### config.mk
export PLATFORM = ihp-sg13g2
export DESIGN_NAME = rgb_sbit2wrd_gen_flat
export DESIGN_NICKNAME = d
export VERILOG_FILES = /design/src/rtl/rgb_sbit2wrd_gen_if.sv /design/src/rtl/rgb_sbit2wrd_gen.sv /design/src/flat_wrapper.sv
export SDC_FILE = /design/constraint.sdc
export NUM_CORES = 1
export LEC_CHECK = 0
export ABC_AREA = 1
export BUFFER_PORTS_ARGS = -buffer_cell sg13g2_buf_2
export CAP_MARGIN = 30
export CELL_PAD_IN_SITES_DETAIL_PLACEMENT = 0
export CELL_PAD_IN_SITES_GLOBAL_PLACEMENT = 1
export CORE_UTILIZATION = 43
export CTS_BUF_LIST = sg13g2_buf_8
export CTS_CLUSTER_SIZE = 6
export DETAILED_ROUTE_END_ITERATION = 16
export PLACE_DENSITY = 0.8
export SYNTH_ARGS = -nofsm -noshare
export SYNTH_HDL_FRONTEND = slang
export SYNTH_SLANG_ARGS = --single-unit
### constraint.sdc
create_clock -name clk -period 1.1 [get_ports clk]
set_input_delay 0.22 -clock clk [delete_from_list [all_inputs] [get_ports clk]]
set_output_delay 0.22 -clock clk [all_outputs]
set_load 0.03 [all_outputs]
### src/rtl/rgb_sbit2wrd_gen_if.sv
// Bus between the serial-bit decoder, the word assembler and the downstream
// FIFO/converter: decoded-bit strobes in, status+pixel words out over valid/ready.
interface rgb_sbit2wrd_gen_if #(
  parameter int BITS_PER_PIXEL = 24,
  parameter int PIX_IDX_W      = 10
);
  logic                        in_strobe;
  logic                        in_sbit_value;
  logic                        in_stream_reset;
  logic                        out_ready;
  logic [BITS_PER_PIXEL+7:0]   out_word;
  logic                        out_valid;
  logic [PIX_IDX_W-1:0]        out_pix_idx;
  logic                        frame_done;
  logic                        overrun;

  modport slave (
    input  in_strobe, in_sbit_value, in_stream_reset, out_ready,
    output out_word, out_valid, out_pix_idx, frame_done, overrun
  );

  modport master (
    output in_strobe, in_sbit_value, in_stream_reset, out_ready,
    input  out_word, out_valid, out_pix_idx, frame_done, overrun
  );
endinterface

### src/rtl/rgb_sbit2wrd_gen.sv
// Packs decoded WS2812b bits MSB-first into 24/32-bit pixel words and hands
// them downstream with a status byte, pixel index, frame pulse and overrun flag.
module rgb_sbit2wrd_gen #(
  parameter int BITS_PER_PIXEL = 24,
  parameter int PIX_IDX_W      = 10
) (
  input  logic              clk,
  input  logic              rst_n,
  rgb_sbit2wrd_gen_if.slave bus
);
  localparam int              BC_W   = $clog2(BITS_PER_PIXEL);
  localparam logic [BC_W-1:0] BC_TOP = BC_W'(BITS_PER_PIXEL - 1);
  localparam int              WORD_W = BITS_PER_PIXEL + 8;
  localparam int              SR_BIT = BITS_PER_PIXEL + 6;

  if (BITS_PER_PIXEL != 24 && BITS_PER_PIXEL != 32) begin : g_bpp_check
    $error("rgb_sbit2wrd_gen: BITS_PER_PIXEL must be 24 or 32");
  end

  typedef enum logic {
    COLLECT = 1'b0,
    HOLD    = 1'b1
  } state_t;

  state_t                    r_state;
  logic [1:0]                r_rst_sync;
  logic                      r_strobe_d;
  logic [BC_W-1:0]           r_bcount;
  logic [BITS_PER_PIXEL-1:0] r_data;
  logic [WORD_W-1:0]         r_word;
  logic                      r_valid;
  logic [PIX_IDX_W-1:0]      r_idx;
  logic [PIX_IDX_W-1:0]      r_pix;
  logic                      r_frame_done;
  logic                      r_overrun;

  logic                      w_run;
  logic                      w_event;
  logic                      w_last_bit;
  logic                      w_emit;
  logic                      w_accept;
  logic                      w_drop;
  logic                      w_acc_sr;
  logic                      w_partial;
  logic [7:0]                w_status;
  logic [BITS_PER_PIXEL-1:0] w_new_data;
  logic [PIX_IDX_W-1:0]      w_pix_after;

  function automatic logic [PIX_IDX_W-1:0] sat_inc(input logic [PIX_IDX_W-1:0] v);
    return (&v) ? v : v + 1'b1;
  endfunction

  always_comb begin
    w_run      = r_rst_sync[1];
    w_event    = w_run && bus.in_strobe && !r_strobe_d;
    w_last_bit = (r_bcount == '0);
    w_emit     = w_event && (bus.in_stream_reset || w_last_bit);
    w_accept   = r_valid && bus.out_ready;
    w_drop     = w_emit && r_valid && !bus.out_ready;
    w_acc_sr   = w_accept && r_word[SR_BIT];
    w_partial  = bus.in_stream_reset && (r_bcount != BC_TOP);
    w_status   = {1'b1, bus.in_stream_reset, w_partial, r_overrun, 4'b0000};
    // The final data bit lands in bit 0 of the word being emitted this cycle
    w_new_data = bus.in_stream_reset ? r_data
                                     : {r_data[BITS_PER_PIXEL-1:1], bus.in_sbit_value};
    // Index seen by a word emitted now already accounts for a same-cycle accept
    w_pix_after = r_pix;
    if (w_accept) begin
      w_pix_after = w_acc_sr ? '0 : sat_inc(r_pix);
    end
  end

  always_ff @(posedge clk or negedge rst_n) begin
    if (!rst_n) begin
      r_rst_sync   <= 2'b00;
      r_strobe_d   <= 1'b0;
      r_bcount     <= BC_TOP;
      r_data       <= '0;
      r_word       <= '0;
      r_valid      <= 1'b0;
      r_idx        <= '0;
      r_pix        <= '0;
      r_frame_done <= 1'b0;
      r_overrun    <= 1'b0;
      r_state      <= COLLECT;
    end else begin
      r_rst_sync   <= {r_rst_sync[0], 1'b1};
      r_strobe_d   <= bus.in_strobe;
      r_frame_done <= w_acc_sr;
      // A dropped stream-reset word still realigns the frame
      r_pix        <= (w_drop && bus.in_stream_reset) ? '0 : w_pix_after;
      if (w_drop) begin
        r_overrun <= 1'b1;
      end

      if (w_event) begin
        if (bus.in_stream_reset || w_last_bit) begin
          r_bcount <= BC_TOP;
          r_data   <= '0;
        end else begin
          r_data[r_bcount] <= bus.in_sbit_value;
          r_bcount         <= r_bcount - 1'b1;
        end
      end

      case (r_state)
        COLLECT: begin
          if (w_emit) begin
            r_word  <= {w_status, w_new_data};
            r_idx   <= w_pix_after;
            r_valid <= 1'b1;
            r_state <= HOLD;
          end
        end
        HOLD: begin
          if (w_accept) begin
            if (w_emit) begin
              r_word <= {w_status, w_new_data};
              r_idx  <= w_pix_after;
            end else begin
              r_valid <= 1'b0;
              r_state <= COLLECT;
            end
          end
        end
      endcase
    end
  end

  assign bus.out_word    = r_word;
  assign bus.out_valid   = r_valid;
  assign bus.out_pix_idx = r_idx;
  assign bus.frame_done  = r_frame_done;
  assign bus.overrun     = r_overrun;
endmodule

### src/flat_wrapper.sv
// flat-port wrapper written by rule: the top's interface ports become plain ports
module rgb_sbit2wrd_gen_flat 
#(
  parameter int BITS_PER_PIXEL = 24,
  parameter int PIX_IDX_W      = 10
)
  (clk, rst_n, bus_in_strobe, bus_in_sbit_value, bus_in_stream_reset, bus_out_ready, bus_out_word, bus_out_valid, bus_out_pix_idx, bus_frame_done, bus_overrun);
  rgb_sbit2wrd_gen_if #(.BITS_PER_PIXEL(BITS_PER_PIXEL), .PIX_IDX_W(PIX_IDX_W)) bus_i ();
  input  logic clk;
  input  logic rst_n;
  input wire logic [$bits(bus_i.in_strobe)-1:0] bus_in_strobe;
  input wire logic [$bits(bus_i.in_sbit_value)-1:0] bus_in_sbit_value;
  input wire logic [$bits(bus_i.in_stream_reset)-1:0] bus_in_stream_reset;
  input wire logic [$bits(bus_i.out_ready)-1:0] bus_out_ready;
  output wire logic [$bits(bus_i.out_word)-1:0] bus_out_word;
  output wire logic [$bits(bus_i.out_valid)-1:0] bus_out_valid;
  output wire logic [$bits(bus_i.out_pix_idx)-1:0] bus_out_pix_idx;
  output wire logic [$bits(bus_i.frame_done)-1:0] bus_frame_done;
  output wire logic [$bits(bus_i.overrun)-1:0] bus_overrun;
  assign bus_i.in_strobe = bus_in_strobe;
  assign bus_i.in_sbit_value = bus_in_sbit_value;
  assign bus_i.in_stream_reset = bus_in_stream_reset;
  assign bus_i.out_ready = bus_out_ready;
  assign bus_out_word = bus_i.out_word;
  assign bus_out_valid = bus_i.out_valid;
  assign bus_out_pix_idx = bus_i.out_pix_idx;
  assign bus_frame_done = bus_i.frame_done;
  assign bus_overrun = bus_i.overrun;
  rgb_sbit2wrd_gen #(.BITS_PER_PIXEL(BITS_PER_PIXEL), .PIX_IDX_W(PIX_IDX_W)) u_core (.clk(clk), .rst_n(rst_n), .bus(bus_i));
endmodule
### ihp-sg13g2_excerpts/config.mk
# Some lines of ihp-sg13g2/config.mk
# A value set with ?= is a default, which the design's own settings replace.
export DONT_USE_CELLS += \
sg13g2_lgcp_1 \
sg13g2_sighold \
sg13g2_slgcp_1 \
sg13g2_dfrbp_2
export CORE_MARGIN ?= 17.5
export PLACE_DENSITY ?= 0.65
export MIN_ROUTING_LAYER    ?= Metal2
export MAX_ROUTING_LAYER    ?= Metal5
### ihp-sg13g2_excerpts/tech.lef
# Some lines of ihp-sg13g2/lef/sg13g2_tech.lef
LAYER Metal1
  TYPE ROUTING ;
  DIRECTION HORIZONTAL ;
  PITCH 0.42 ;
  WIDTH 0.16 ;
END Metal1
LAYER Metal2
  TYPE ROUTING ;
  DIRECTION VERTICAL ;
  PITCH 0.48 ;
  WIDTH 0.20 ;
END Metal2
LAYER Metal3
  TYPE ROUTING ;
  DIRECTION HORIZONTAL ;
  PITCH 0.42 ;
  WIDTH 0.20 ;
END Metal3
LAYER Metal4
  TYPE ROUTING ;
  DIRECTION VERTICAL ;
  PITCH 0.48 ;
  WIDTH 0.20 ;
END Metal4
LAYER Metal5
  TYPE ROUTING ;
  DIRECTION HORIZONTAL ;
  PITCH 0.42 ;
  WIDTH 0.20 ;
END Metal5
# Some lines of ihp-sg13g2/lef/sg13g2_stdcell.lef
SITE CoreSite
  CLASS CORE ;
  SIZE 0.48 BY 3.78 ;
END CoreSite
### ihp-sg13g2_excerpts/setRC.tcl
# Some lines of ihp-sg13g2/setRC.tcl
# Resistance in kohm and capacitance in pF, per um of wire. Final timing uses extracted values instead.
set_layer_rc -layer Metal2 -resistance 2.53519E-03 -capacitance 1.69121E-04
set_layer_rc -layer Metal3 -resistance 1.54329E-03 -capacitance 1.82832E-04
set_layer_rc -layer Metal4 -resistance 6.31424E-04 -capacitance 1.66454E-04
set_layer_rc -layer Metal5 -resistance 6.84051E-04 -capacitance 8.57431E-05
set_wire_rc -signal -resistance 2.07259E-03 -capacitance 1.73072E-04
set_wire_rc -clock -resistance 2.48603E-03 -capacitance 1.44812E-04
### ihp-sg13g2_excerpts/cells.lib
/* Parts of the Liberty data used for synthesis and timing (excerpt, values as in the source).
   Cells: for some kinds of gate, the type with the most instances after synthesis (run 1). Some
   cells of the worst setup path after synthesis (run 1) are included. Delay tables are given for
   some arcs of that path. Of an arc's conditions, only those that set its delay on the path are
   kept. The other tables are samples, cut to their first index points. Everything else is left out.
   */
/* ihp-sg13g2/lib/sg13g2_stdcell_typ_1p20V_25C.lib */
library (sg13g2_stdcell_typ_1p20V_25C) {
  delay_model : table_lookup;
  capacitive_load_unit (1,pf);
  leakage_power_unit : "1pW";
  time_unit : "1ns";
  voltage_unit : "1V";
  nom_temperature : 25;
  nom_voltage : 1.2;
  operating_conditions (sg13g2_stdcell_typ_1p20V_25C) {
    process : 1;
    temperature : 25;
    voltage : 1.2;
  }
  power_lut_template (POWER_7x7ds1) {
    variable_1 : input_transition_time;
    variable_2 : total_output_net_capacitance;
  }
  lu_table_template (TIMING_DELAY_7x7ds1) {
    variable_1 : input_net_transition;
    variable_2 : total_output_net_capacitance;
  }
  power_lut_template (passive_POWER_7x1ds1) {
    variable_1 : input_transition_time;
  }
  cell (sg13g2_dfrbpq_1) {
    area : 48.9888;
    cell_leakage_power : 510.516;
    pin (Q) {
      direction : "output";
      function : "IQ";
      timing () {
        related_pin : "CLK";
        timing_sense : non_unate;
        timing_type : rising_edge;
        cell_rise (TIMING_DELAY_7x7ds1) {
          index_1 ("0.0186, 0.0966, 0.174, 0.3294, 0.6408, 1.263, 2.5074");
          index_2 ("0.001, 0.0234, 0.039, 0.0648, 0.108, 0.18, 0.3");
          values ( \
            "0.156312, 0.221556, 0.264872, 0.336742, 0.456284, 0.655461, 0.98727", \
            "0.193883, 0.259702, 0.303134, 0.374646, 0.494267, 0.693571, 1.02603", \
            "0.219552, 0.28525, 0.328671, 0.400172, 0.519756, 0.718981, 1.05283", \
            "0.258003, 0.323679, 0.367198, 0.438686, 0.558207, 0.75734, 1.0894", \
            "0.313349, 0.378983, 0.422406, 0.494019, 0.613563, 0.812697, 1.14462", \
            "0.389671, 0.455303, 0.498808, 0.570266, 0.689911, 0.889149, 1.22102", \
            "0.492522, 0.55849, 0.601935, 0.673454, 0.793027, 0.992345, 1.32417" \
          );
        }
      }
    }
    pin (CLK) {
      direction : "input";
      capacitance : 0.00276968;
      internal_power () {
        rise_power (passive_POWER_7x1ds1) {
          index_1 ("0.0186, 0.0966, 0.174");
          values ( \
            "0.0110468, 0.0106605, 0.0106869" \
          );
        }
      }
    }
    pin (D) {
      direction : "input";
      capacitance : 0.00141962;
    }
    pin (RESET_B) {
      direction : "input";
      capacitance : 0.00508666;
    }
    ff (IQ,IQN) {
      clear : "RESET_B'";
      clocked_on : "CLK";
      next_state : "D";
    }
  }
  cell (sg13g2_inv_2) {
    area : 7.2576;
    pin (Y) {
      direction : "output";
      function : "!(A)";
      timing () {
        related_pin : "A";
        timing_sense : negative_unate;
        timing_type : combinational;
        cell_fall (TIMING_DELAY_7x7ds1) {
          index_1 ("0.0186, 0.0966, 0.174, 0.3294, 0.6408, 1.263, 2.5074");
          index_2 ("0.001, 0.0468, 0.078, 0.1296, 0.216, 0.36, 0.6");
          values ( \
            "0.0173028, 0.0716669, 0.106156, 0.163123, 0.258475, 0.417396, 0.68226", \
            "0.0342181, 0.117249, 0.15504, 0.213225, 0.308645, 0.46743, 0.732307", \
            "0.0429622, 0.15119, 0.195612, 0.259395, 0.357625, 0.516723, 0.781222", \
            "0.0539328, 0.201876, 0.259013, 0.336465, 0.4471, 0.613105, 0.878538", \
            "0.0687964, 0.27678, 0.354385, 0.456963, 0.594909, 0.787725, 1.07158", \
            "0.0883517, 0.380479, 0.491683, 0.632519, 0.819937, 1.06572, 1.40555", \
            "0.113438, 0.515765, 0.676644, 0.88139, 1.14059, 1.48104, 1.92428" \
          );
        }
      }
    }
    pin (A) {
      direction : "input";
      capacitance : 0.00567488;
    }
  }
  cell (sg13g2_mux2_1) {
    area : 18.144;
    pin (X) {
      direction : "output";
      function : "(!S*A0)+(S*A1)";
      timing () {
        related_pin : "S";
        timing_sense : negative_unate;
        timing_type : combinational;
        when : "(A0 * !A1)";
        cell_rise (TIMING_DELAY_7x7ds1) {
          index_1 ("0.0186, 0.0966, 0.174, 0.3294, 0.6408, 1.263, 2.5074");
          index_2 ("0.001, 0.0234, 0.039, 0.0648, 0.108, 0.18, 0.3");
          values ( \
            "0.115562, 0.184804, 0.228487, 0.300162, 0.420002, 0.619189, 0.950864", \
            "0.148863, 0.218209, 0.261906, 0.333675, 0.453421, 0.652689, 0.984593", \
            "0.169573, 0.238893, 0.282511, 0.354227, 0.473924, 0.673092, 1.00505", \
            "0.198968, 0.268352, 0.312032, 0.383808, 0.503451, 0.702602, 1.03451", \
            "0.239616, 0.309238, 0.352924, 0.424786, 0.544443, 0.743686, 1.07545", \
            "0.291374, 0.361519, 0.405289, 0.477068, 0.596893, 0.796155, 1.12786", \
            "0.354329, 0.426147, 0.46997, 0.541779, 0.661602, 0.861093, 1.19323" \
          );
        }
      }
    }
    pin (A0) {
      direction : "input";
      capacitance : 0.00278055;
    }
    pin (A1) {
      direction : "input";
      capacitance : 0.00288461;
    }
    pin (S) {
      direction : "input";
      capacitance : 0.00505031;
    }
  }
  cell (sg13g2_nand2_1) {
    area : 7.2576;
    cell_leakage_power : 81.2456;
    pin (Y) {
      direction : "output";
      function : "!(A*B)";
      internal_power () {
        related_pin : "B";
        rise_power (POWER_7x7ds1) {
          index_1 ("0.0186, 0.0966, 0.174");
          index_2 ("0.001, 0.0234");
          values ( \
            "0.00191815, 0.00206323", \
            "0.00176814, 0.00192937", \
            "0.00188254, 0.00186873" \
          );
        }
      }
    }
    pin (A) {
      direction : "input";
      capacitance : 0.00288593;
    }
    pin (B) {
      direction : "input";
      capacitance : 0.00297812;
    }
  }
  cell (sg13g2_o21ai_1) {
    area : 9.072;
    cell_leakage_power : 126.64;
    pin (Y) {
      direction : "output";
      function : "!((A1+A2)*B1)";
    }
    pin (A1) {
      direction : "input";
      capacitance : 0.00337155;
    }
    pin (A2) {
      direction : "input";
      capacitance : 0.0033406;
    }
    pin (B1) {
      direction : "input";
      capacitance : 0.00320963;
    }
  }
}
The excerpt's cells in the synthesized netlist (run 1)
{"lib_cell": "nand2_1", "n": 106, "total_area_um2": 769.3}
{"lib_cell": "dfrbpq_1", "n": 83, "total_area_um2": 4066.1}
{"lib_cell": "o21ai_1", "n": 27, "total_area_um2": 244.9}
{"lib_cell": "mux2_1", "n": 24, "total_area_um2": 435.5}
{"lib_cell": "inv_2", "n": 2, "total_area_um2": 14.5}
{"lib_cell": "types not in the excerpt (21)", "n": 132, "total_area_um2": 1157.5}
{"lib_cell": "total", "n": 374, "total_area_um2": 6687.8}

Cell delays on the worst setup path before layout (run 1)
No wires, ideal clock.
{"block": "synth_launch", "kind": "register to register", "launch_clock_arrival_ns": 0.0000}
{"lib_cell": "dfrbpq_1", "pins": "CLK->Q", "edges": "rise->rise", "in_slew_ns": 0.0000, "fanout": 3, "output_load_pF": 0.0117, "arc_delay_ns": 0.1785, "out_arrival_ns": 0.1785}
{"lib_cell": "inv_2", "pins": "A->Y", "edges": "rise->fall", "in_slew_ns": 0.0583, "fanout": 5, "output_load_pF": 0.0177, "arc_delay_ns": 0.0510, "out_arrival_ns": 0.2295}
{"lib_cell": "nor3_2", "pins": "B->Y", "edges": "fall->rise", "in_slew_ns": 0.0392, "fanout": 3, "output_load_pF": 0.0083, "arc_delay_ns": 0.1040, "out_arrival_ns": 0.3335}
{"lib_cell": "nand2b_1", "pins": "A_N->Y", "edges": "rise->rise", "in_slew_ns": 0.0907, "fanout": 3, "output_load_pF": 0.0117, "arc_delay_ns": 0.1145, "out_arrival_ns": 0.4480}
{"lib_cell": "nand2_2", "pins": "A->Y", "edges": "rise->fall", "in_slew_ns": 0.0687, "fanout": 2, "output_load_pF": 0.0083, "arc_delay_ns": 0.0594, "out_arrival_ns": 0.5073}
{"lib_cell": "nor2_2", "pins": "B->Y", "edges": "fall->rise", "in_slew_ns": 0.0457, "fanout": 6, "output_load_pF": 0.0206, "arc_delay_ns": 0.1019, "out_arrival_ns": 0.6092}
{"lib_cell": "nand2_2", "pins": "A->Y", "edges": "rise->fall", "in_slew_ns": 0.1083, "fanout": 3, "output_load_pF": 0.0089, "arc_delay_ns": 0.0721, "out_arrival_ns": 0.6813}
{"lib_cell": "buf_4", "pins": "A->X", "edges": "fall->fall", "in_slew_ns": 0.0540, "fanout": 10, "output_load_pF": 0.0520, "arc_delay_ns": 0.1150, "out_arrival_ns": 0.7964}
{"lib_cell": "buf_8", "pins": "A->X", "edges": "fall->fall", "in_slew_ns": 0.0542, "fanout": 10, "output_load_pF": 0.0414, "arc_delay_ns": 0.0943, "out_arrival_ns": 0.8907}
{"lib_cell": "mux2_1", "pins": "S->X", "edges": "fall->rise", "in_slew_ns": 0.0320, "fanout": 1, "output_load_pF": 0.0014, "arc_delay_ns": 0.1226, "out_arrival_ns": 1.0133}
{"block": "synth_capture", "t_arrival_ns": 1.0133, "t_required_ns": 0.9806, "path_slack_ns": -0.0327}

==> results_tabular.tex, run 1 <==
\begin{tabular}{lr}
\hline
Metric & Value \\
\hline
\multicolumn{2}{l}{\textbf{Synth}} \\
Area of the mapped netlist & roughly 6700 um\^{}2 \\
Yosys synthesis warning count & 1 \\
Post-Synthesis Cells & roughly 370 \\
Post-synthesis cell type with the largest combined area & sg13g2\_dfrbpq\_1 \\
Fraction of the yosys area taken by sequential cells & between 60\% and 70\% \\
Top cell type's share of synthesized area & a little over 60\% \\
Count of unique library cells instantiated by Yosys & 26 \\
Ranking of synthesized cells by area & sg13g2\_dfrbpq\_1, sg13g2\_nand2\_1, sg13g2\_mux2\_1 \\
Mean area per synthesized cell & 17.9 um\^{}2 \\
Synth Register Bits & 83 \\
\multicolumn{2}{l}{\textbf{STA}} \\
Final number of hold-violating endpoints & 0 \\
Pins over their fanout limit & 1 \\
RSZ-0062 raised after global routing & true \\
Hold slack & 0.0895 ns \\
Final setup skew & 0.00324 ns \\
Timing-limited maximum frequency & between 800 and 900 MHz \\
Final cycle utilization of the critical path & 107\% \\
Worst rel slew slack & between 80\% and 90\% \\
Count of endpoints failing setup in the final report & 47 \\
Worst Tran Pin Value & between 0.3 and 0.4 ns \\
Min setup slack post-route & -0.0716 ns \\
Fin crit period & between 1 and 1.5 ns \\
Max-slew violation total from the final report & 0 \\
Accumulated negative setup slack & -1.49 ns \\
\multicolumn{2}{l}{\textbf{Finish}} \\
Number of antenna repair diodes & 0 \\
Fin area & slightly below 9000 um\^{}2 \\
Fill cells & between 700 and 800 \\
Fin cells & about 540 \\
Nets & roughly 530 \\
Most used cells in the layout excluding fill and tap cells & sg13g2\_nand2\_1, sg13g2\_dfrbpq\_1, sg13g2\_buf\_2 \\
Most common cell after layout, fill and taps aside & sg13g2\_nand2\_1 \\
Share of final-layout standard cells stronger than drive strength 1 & 29.6\% \\
Growth of design area from synthesis to finish & 33.0\% \\
\multicolumn{2}{l}{\textbf{Power}} \\
Leakage power total & 451 nW \\
Power per unit of standard cell area & roughly 960 nW/um\^{}2 \\
Maximum vdd ir drop & between 15 and 20 mV \\
\multicolumn{2}{l}{\textbf{Critical path}} \\
Worst endpoint required time & between 1 and 1.5 ns \\
Cell depth of the worst flop-to-flop path & 11 \\
Kind of start point of the critical path & flop \\
Start-to-end type of the worst setup path & reg2reg \\
Critical Path Fanout Max & 3 \\
Critical Path Sink Type & flop \\
Worst Path Arrival & 1.28 ns \\
\multicolumn{2}{l}{\textbf{GRT}} \\
Via count of the first global-routing pass & between 3,000 and 4,000 \\
Maximum number of pins on one net before global-route repair & 17 \\
GRT Residual Overflow & 0 \\
Antenna violations before repair & 0 \\
Overall global routing resource usage & between 6 and 7\% \\
Global-route wire length before repair & roughly 20,000 um \\
\multicolumn{2}{l}{\textbf{CTS}} \\
CTS Buf Count & 17 \\
Sinks on the clock net & slightly above 80 \\
CTS tree & built \\
Clock slew at reported path FFs & approximately 0.03 ns \\
\# hold bufs at CTS & 0 \\
Clock Latency Late Sink & between 0.2 and 0.25 ns \\
Max H-tree Level & 4 \\
Root Driver & sg13g2\_buf\_8 \\
CTS max path bufs & 2 \\
\multicolumn{2}{l}{\textbf{Die}} \\
Initial core utilization & 44.5\% \\
Area of the die & between 20,000 and 30,000 um\^{}2 \\
Height of the chip & approximately 160 um \\
Number of top-level design ports & between 50 and 60 \\
Area of the placeable core & about 15,000 um\^{}2 \\
Cell row count & 32 \\
Die span in x & 160 um \\
Number of well taps & 0 \\
\multicolumn{2}{l}{\textbf{Place}} \\
Global placer's final weighted congestion & 0.485 \\
Detailed placer's ending HPWL & between 9000 and 10,000 um \\
Dpl cell area & around 7800 um\^{}2 \\
Buffers on Ports & 46 \\
Number of cells after detailed placement & slightly below 500 \\
Pre-CTS setup slack & -0.0929 ns \\
\multicolumn{2}{l}{\textbf{Drt}} \\
First drt pass iteration count & 4 \\
Final antenna-violating net count & 0 \\
Post-detailed-route via-to-cell ratio & approximately 5.5 \\
Total routed wirelength & 12,400 um \\
Post-DR wirelength/cell & 23.0 um \\
Number of vias after detailed routing & slightly below 3,000 \\
Violation count after the first detailed-routing iteration & a little under 200 \\
DRC & 0 \\
\multicolumn{2}{l}{\textbf{Flow run}} \\
Max-cap check violation count & 0 \\
\multicolumn{2}{l}{\textbf{Outcome}} \\
Failing checks & fanout limit, setup timing \\
Run status & finished, violations left \\
\multicolumn{2}{l}{\textbf{Hold path}} \\
Min-Delay Path Depth & 1 \\
Hold/Removal Path Class & in2reg \\
\hline
\end{tabular}
-- cells in the mapped netlist --
library cell	instances
sg13g2_inv_2	2
sg13g2_buf_8	1
sg13g2_nand2_2	3
sg13g2_nand3_1	27
sg13g2_tiehi	1
sg13g2_inv_1	27
sg13g2_nor2b_1	3
sg13g2_a21oi_1	17
sg13g2_buf_2	2
sg13g2_xnor2_1	4
sg13g2_tielo	1
sg13g2_dfrbpq_1	83
sg13g2_nand2_1	106
sg13g2_buf_1	9
sg13g2_nor2_2	2
sg13g2_nand2b_1	3
sg13g2_nand4_1	2
sg13g2_mux2_1	24
sg13g2_o21ai_1	27
sg13g2_buf_4	2
sg13g2_a22oi_1	2
sg13g2_nor3_1	7
sg13g2_a21o_1	1
sg13g2_nand3b_1	3
sg13g2_nor2_1	12
sg13g2_nor3_2	3
-- kinds of logic (layout without fill, tap and decap cells) --
logic type             after synthesis  after routing  share of synthesized area [%]
other                                2              5                          0.217
flip-flops                          83             83                           60.8
multiplexers                        24             24                           6.51
XOR/XNOR                             4              4                          0.868
buffers and inverters               43            204                           4.45
AND/OR/NAND/NOR                    171            171                           20.7
AO/OA/AOI/OAI                       47             47                           6.48
-- layout make-up --
cell class              instances  area [um^2]  area share (%)
multi-input cells             246         2460            27.6
tie cells                       5         36.3           0.408
inverters                      29          189            2.12
repair buffers                145         1660            18.7
flip-flops and latches         83         4080            45.8
clock buffers                  17          401            4.51
clock inverters                13         70.8           0.796
-- flip-flops by register name, indices dropped and copies added (netlist names) --
register and cells:
u_core.bus.out_valid 1, u_core.bus.overrun 1, u_core.r_state 1, u_core.bus.out_word 28, u_core.r_pix 10, u_core.bus.out_pix_idx 10
u_core.r_data 23, u_core.bus.frame_done 1, u_core.r_rst_sync 2, u_core.r_strobe_d 1, u_core.r_bcount 5
-- final timing paths --
check                                          startpoint                                    end  slack, ns
setup / recovery                u_core.r_pix[2]$_DFF_PN0_  u_core.bus.out_pix_idx[6]$_DFFE_PN0P_      -0.07
hold / removal                              bus_in_strobe            u_core.r_strobe_d$_DFF_PN0_       0.09
setup reg to reg                u_core.r_pix[2]$_DFF_PN0_  u_core.bus.out_pix_idx[6]$_DFFE_PN0P_      -0.07
hold reg to reg            u_core.r_rst_sync[0]$_DFF_PN0_         u_core.r_rst_sync[1]$_DFF_PN0_       0.20
max in group asynchronous                           rst_n           u_core.r_data[4]$_DFFE_PN0P_       0.52
min in group asynchronous                           rst_n  u_core.bus.out_pix_idx[8]$_DFFE_PN0P_       0.27
-- stage by stage --
stage	total power, W	utilization [%]
global route	0.00895	59.1
CTS	0.00846	56.5
finish	0.00857	59.1
global placement	0.00640	51.6
floorplan	0.00581	-
detailed placement	0.00642	51.6
-- where the power goes --
group          switching (W)  internal, W  total, W
logic               0.000970     0.000678   0.00165
registers           0.000200      0.00478   0.00498
clock network       0.000782      0.00116   0.00194
total                0.00195      0.00662   0.00857
-- per-layer routing --
layer	up-vias	track usage, %	wire length, um
Metal5	-	0	0
Metal4	0	0	125
Metal3	31	11.5	5680
Metal2	1321	16.2	6580
Metal1	1609	-	-
-- worst max-delay path, stage by stage, from the launching register on --
cell and delay, ns:
sg13g2_dfrbpq_2 0.20, sg13g2_inv_2 0.04, sg13g2_nor3_2 0.11, sg13g2_nand3_1 0.13, sg13g2_nor3_2 0.13, sg13g2_nand2_2 0.09, sg13g2_buf_2 0.10, sg13g2_nand2_1 0.04
sg13g2_nand2_2 0.05, sg13g2_nand2_1 0.06, sg13g2_nand2_2 0.06, sg13g2_nand2_1 0.04
-- timing repair --
action | 4_1_cts | 5_1_grt
pin swaps | 9 | 12
resized for setup | 27 | 60
setup buffers | 10 | 10
endpoints found under the setup margin | 67 | 71
Note: power is estimated with default switching activity, not from simulation.
==> inputs of run 2 (changes only) <==
--- a/config.mk
+++ b/config.mk
@@ -10,11 +10,11 @@
 export CAP_MARGIN = 30
 export CELL_PAD_IN_SITES_DETAIL_PLACEMENT = 0
 export CELL_PAD_IN_SITES_GLOBAL_PLACEMENT = 1
-export CORE_UTILIZATION = 43
+export CORE_UTILIZATION = 40
 export CTS_BUF_LIST = sg13g2_buf_8
 export CTS_CLUSTER_SIZE = 6
 export DETAILED_ROUTE_END_ITERATION = 16
-export PLACE_DENSITY = 0.8
+export PLACE_DENSITY = 0.75
 export SYNTH_ARGS = -nofsm -noshare
 export SYNTH_HDL_FRONTEND = slang
 export SYNTH_SLANG_ARGS = --single-unit
==> run 2 against run 1 <==
Net effect:
- the flow still finishes with violations (fanout limit, setup timing)
- total power decreased by 0.23%
- worst setup slack got worse by 0.035 ns
- sequential power about the same
- cell count increased by 1.1%
- critical path depth decreased by 2
- worst hold slack got worse by 0.0044 ns
- combinational power about the same
- largest cell class unchanged
- non-clock buffer count increased by 6
- largest power group unchanged
- critical endpoint is now u_core.bus.out_word[9]$_DFFE_PN0P_
==> results_tabular.tex, run 2 (synthesis gave the netlist of run 1 again) <==
\begin{tabular}{lr}
\hline
Metric & Value \\
\hline
\multicolumn{2}{l}{\textbf{STA}} \\
RSZ-0062 raised after global routing & true \\
Timing-limited maximum frequency & $\sim$830 MHz \\
Worst rel slew slack & 87.8\% \\
Final cycle utilization of the critical path & 110\% \\
Worst Tran Pin Value & just over 0.3 ns \\
Pins over their fanout limit & 1 \\
Max-slew violation total from the final report & 0 \\
Min setup slack post-route & -0.107 ns \\
Final setup skew & a little over 0.004 ns \\
Fin crit period & $\sim$1.2 ns \\
Count of endpoints failing setup in the final report & 47 \\
Hold slack & 0.0852 ns \\
Final number of hold-violating endpoints & 0 \\
Accumulated negative setup slack & -3.53 ns \\
\multicolumn{2}{l}{\textbf{Critical path}} \\
Critical Path Fanout Max & 8 \\
Crit path depth & 9 \\
Cell depth of the worst flop-to-flop path & 9 \\
Crit-path slowest cell & sg13g2\_dfrbpq\_2 \\
Start-to-end type of the worst setup path & reg2reg \\
End of the worst register-to-register path & u\_core.bus.out\_word[9]\$\_DFFE\_PN0P\_ \\
Family of cells with the greatest summed delay on the critical path & simple AND/OR/NAND/NOR gates \\
End of the critical path & u\_core.bus.out\_word[9]\$\_DFFE\_PN0P\_ \\
Kind of start point of the critical path & flop \\
Most common cell on crit path & sg13g2\_nand2\_2 \\
Reg2Reg Launch Point & u\_core.r\_bcount[4]\$\_DFFE\_PN1P\_ \\
Worst endpoint required time & 1.21 ns \\
Longest individual stage delay on the worst path & about 0.19 ns \\
Crit. Startpoint & u\_core.r\_bcount[4]\$\_DFFE\_PN1P\_ \\
Setup slack of the worst register-to-register path & -0.11 ns \\
Critical Path Sink Type & flop \\
Critical path cell sequence & inv\_2 > nor3\_2 > nand2b\_1 > nand2\_2 > nor2\_2 > nand2\_2 > buf\_8 > buf\_16 > mux2\_1 \\
Number of buffers and inverters on the critical path & 3 \\
Worst Path Arrival & 1.32 ns \\
\multicolumn{2}{l}{\textbf{Power}} \\
Flop pwr share & between 50\% and 60\% \\
Portion of total power attributed to combinational logic & about a fifth \\
Power per unit of standard cell area & 971 nW/um\^{}2 \\
Maximum vdd ir drop & 10.1 mV \\
Net switching power & between 0.0015 and 0.002 W \\
Relative contribution of the clock network to total power & between 20 and 25\% \\
Net switching share of the total power & a little under a quarter \\
Internal power & between 0.006 and 0.007 W \\
Leakage power total & around 510 nW \\
\multicolumn{2}{l}{\textbf{Drt}} \\
Final antenna-violating net count & 0 \\
Post-DR wirelength/cell & about 23 um \\
First drt pass iteration count & 4 \\
Wire length on Metal4 & roughly 170 um \\
Metal3 wire length & 5720 um \\
Total routed wirelength & roughly 12,000 um \\
Post-detailed-route via-to-cell ratio & roughly 5.5 \\
Routed length on Metal2 & 6540 um \\
Violation count after the first detailed-routing iteration & slightly above 100 \\
DRC & 0 \\
Number of vias after detailed routing & 2,995 \\
\multicolumn{2}{l}{\textbf{Die}} \\
Number of well taps & 0 \\
Initial core utilization & between 40\% and 50\% \\
Cell row count & 33 \\
Area of the die & between 20,000 and 30,000 um\^{}2 \\
Area of the placeable core & 16,000 um\^{}2 \\
Die span in x & about 160 um \\
Height of the chip & between 150 and 200 um \\
Number of top-level design ports & just over 50 \\
\multicolumn{2}{l}{\textbf{Place}} \\
Detailed placer's ending HPWL & 9210 um \\
Global placer's final weighted congestion & 0.490 \\
Dpl cell area & a little under 8000 um\^{}2 \\
Buffers on Ports & 46 \\
Pre-CTS setup slack & -0.0528 ns \\
\multicolumn{2}{l}{\textbf{CTS}} \\
Clock Latency Late Sink & 0.23 ns \\
CTS max path bufs & 2 \\
\# hold bufs at CTS & 0 \\
Root Driver & sg13g2\_buf\_8 \\
Max H-tree Level & 4 \\
CTS Buf Count & 17 \\
Clock slew at reported path FFs & approximately 0.030 ns \\
CTS tree & built \\
Sinks on the clock net & 83 \\
\multicolumn{2}{l}{\textbf{GRT}} \\
Overall global routing resource usage & 6.51\% \\
GRT Residual Overflow & 0 \\
Global-route wire length before repair & 19,700 um \\
Antenna violations before repair & 0 \\
Maximum number of pins on one net before global-route repair & 17 \\
Via count of the first global-routing pass & 3,215 \\
\multicolumn{2}{l}{\textbf{Finish}} \\
Core occupancy in the finished layout & between 50 and 60\% \\
Max FFs per register & 28 \\
Share of final-layout standard cells stronger than drive strength 1 & between 20\% and 30\% \\
Fin area & roughly 8800 um\^{}2 \\
Number of antenna repair diodes & 0 \\
Multi-input gate area & 2500 um\^{}2 \\
Fill cells & roughly 900 \\
FF/Latch Area & 4080 um\^{}2 \\
Most common cell after layout, fill and taps aside & sg13g2\_dfrbpq\_1 \\
Nets & about 540 \\
Most used cells in the layout excluding fill and tap cells & sg13g2\_dfrbpq\_1, sg13g2\_nand2\_1, sg13g2\_buf\_1 \\
Growth of design area from synthesis to finish & 31.7\% \\
\multicolumn{2}{l}{\textbf{Outcome}} \\
Run status & finished, violations left \\
Failing checks & fanout limit, setup timing \\
\multicolumn{2}{l}{\textbf{Hold path}} \\
Hold/Removal Path Class & in2reg \\
\multicolumn{2}{l}{\textbf{Flow run}} \\
Max-cap check violation count & 0 \\
\hline
\end{tabular}
[run 2: changes by cell type in the layout (fill, tap and decap cells not counted), moves of 4 or more]
cell / delta
sg13g2_buf_4: +4
sg13g2_nand2_1: -10
sg13g2_nand2_2: +10
sg13g2_buf_8: -4
sg13g2_buf_1: +11
[run 2: layout make-up]
type                            instances  share of cell area [%]
Tie cell                                5                   0.412
Sequential cell                        83                    46.3
Inverter                               29                    1.98
Timing Repair Buffer                  151                    17.6
Multi-Input combinational cell        246                    28.4
Clock inverter                         13                   0.803
Clock buffer                           17                    4.55
[run 2: power groups by stage]
| stage | Sequential, W | Clock [W] | Combinational [W] |
|---|---|---|---|
| global route | 0.00500 | 0.00212 | 0.00179 |
| CTS | 0.00497 | 0.00201 | 0.00149 |
| floorplan | 0.00521 | 0 | 0.000601 |
| finish | 0.00496 | 0.00197 | 0.00162 |
| detailed placement | 0.00499 | 0 | 0.00142 |
| global placement | 0.00498 | 0 | 0.00141 |
[run 2: metal layers]
layer,global-route usage [%],part of all wire (%)
Metal3,11.0,46
Metal5,0,0
Metal2,15.5,53
Metal4,0,1.4
[run 2: worst min path at each step]
stage                              startpoint                             end  slack, ns  cells after the start
2_1_floorplan  u_core.r_rst_sync[0]$_DFF_PN0_  u_core.r_rst_sync[1]$_DFF_PN0_       0.18                      0
3_3_place_gp   u_core.r_rst_sync[0]$_DFF_PN0_  u_core.r_rst_sync[1]$_DFF_PN0_       0.19                      0
3_5_place_dp   u_core.r_rst_sync[0]$_DFF_PN0_  u_core.r_rst_sync[1]$_DFF_PN0_       0.19                      0
4_1_cts                         bus_in_strobe     u_core.r_strobe_d$_DFF_PN0_       0.07                      1
5_1_grt                         bus_in_strobe     u_core.r_strobe_d$_DFF_PN0_       0.06                      1
6_report                        bus_in_strobe     u_core.r_strobe_d$_DFF_PN0_       0.09                      1
[run 2: through the flow]
step	cells	power [W]
after global placement	495	0.00639
after floorplan	377	0.00581
after CTS	544	0.00847
final	544	0.00855
after global routing	544	0.00891
after detailed placement	495	0.00642
[run 2: repair_timing]
| item | in CTS | in global routing |
|---|---|---|
| setup buffers | 19 | 8 |
| gates resized for setup | 13 | 64 |
| endpoints found under the setup margin | 44 | 75 |
| pin swaps | 3 | 10 |
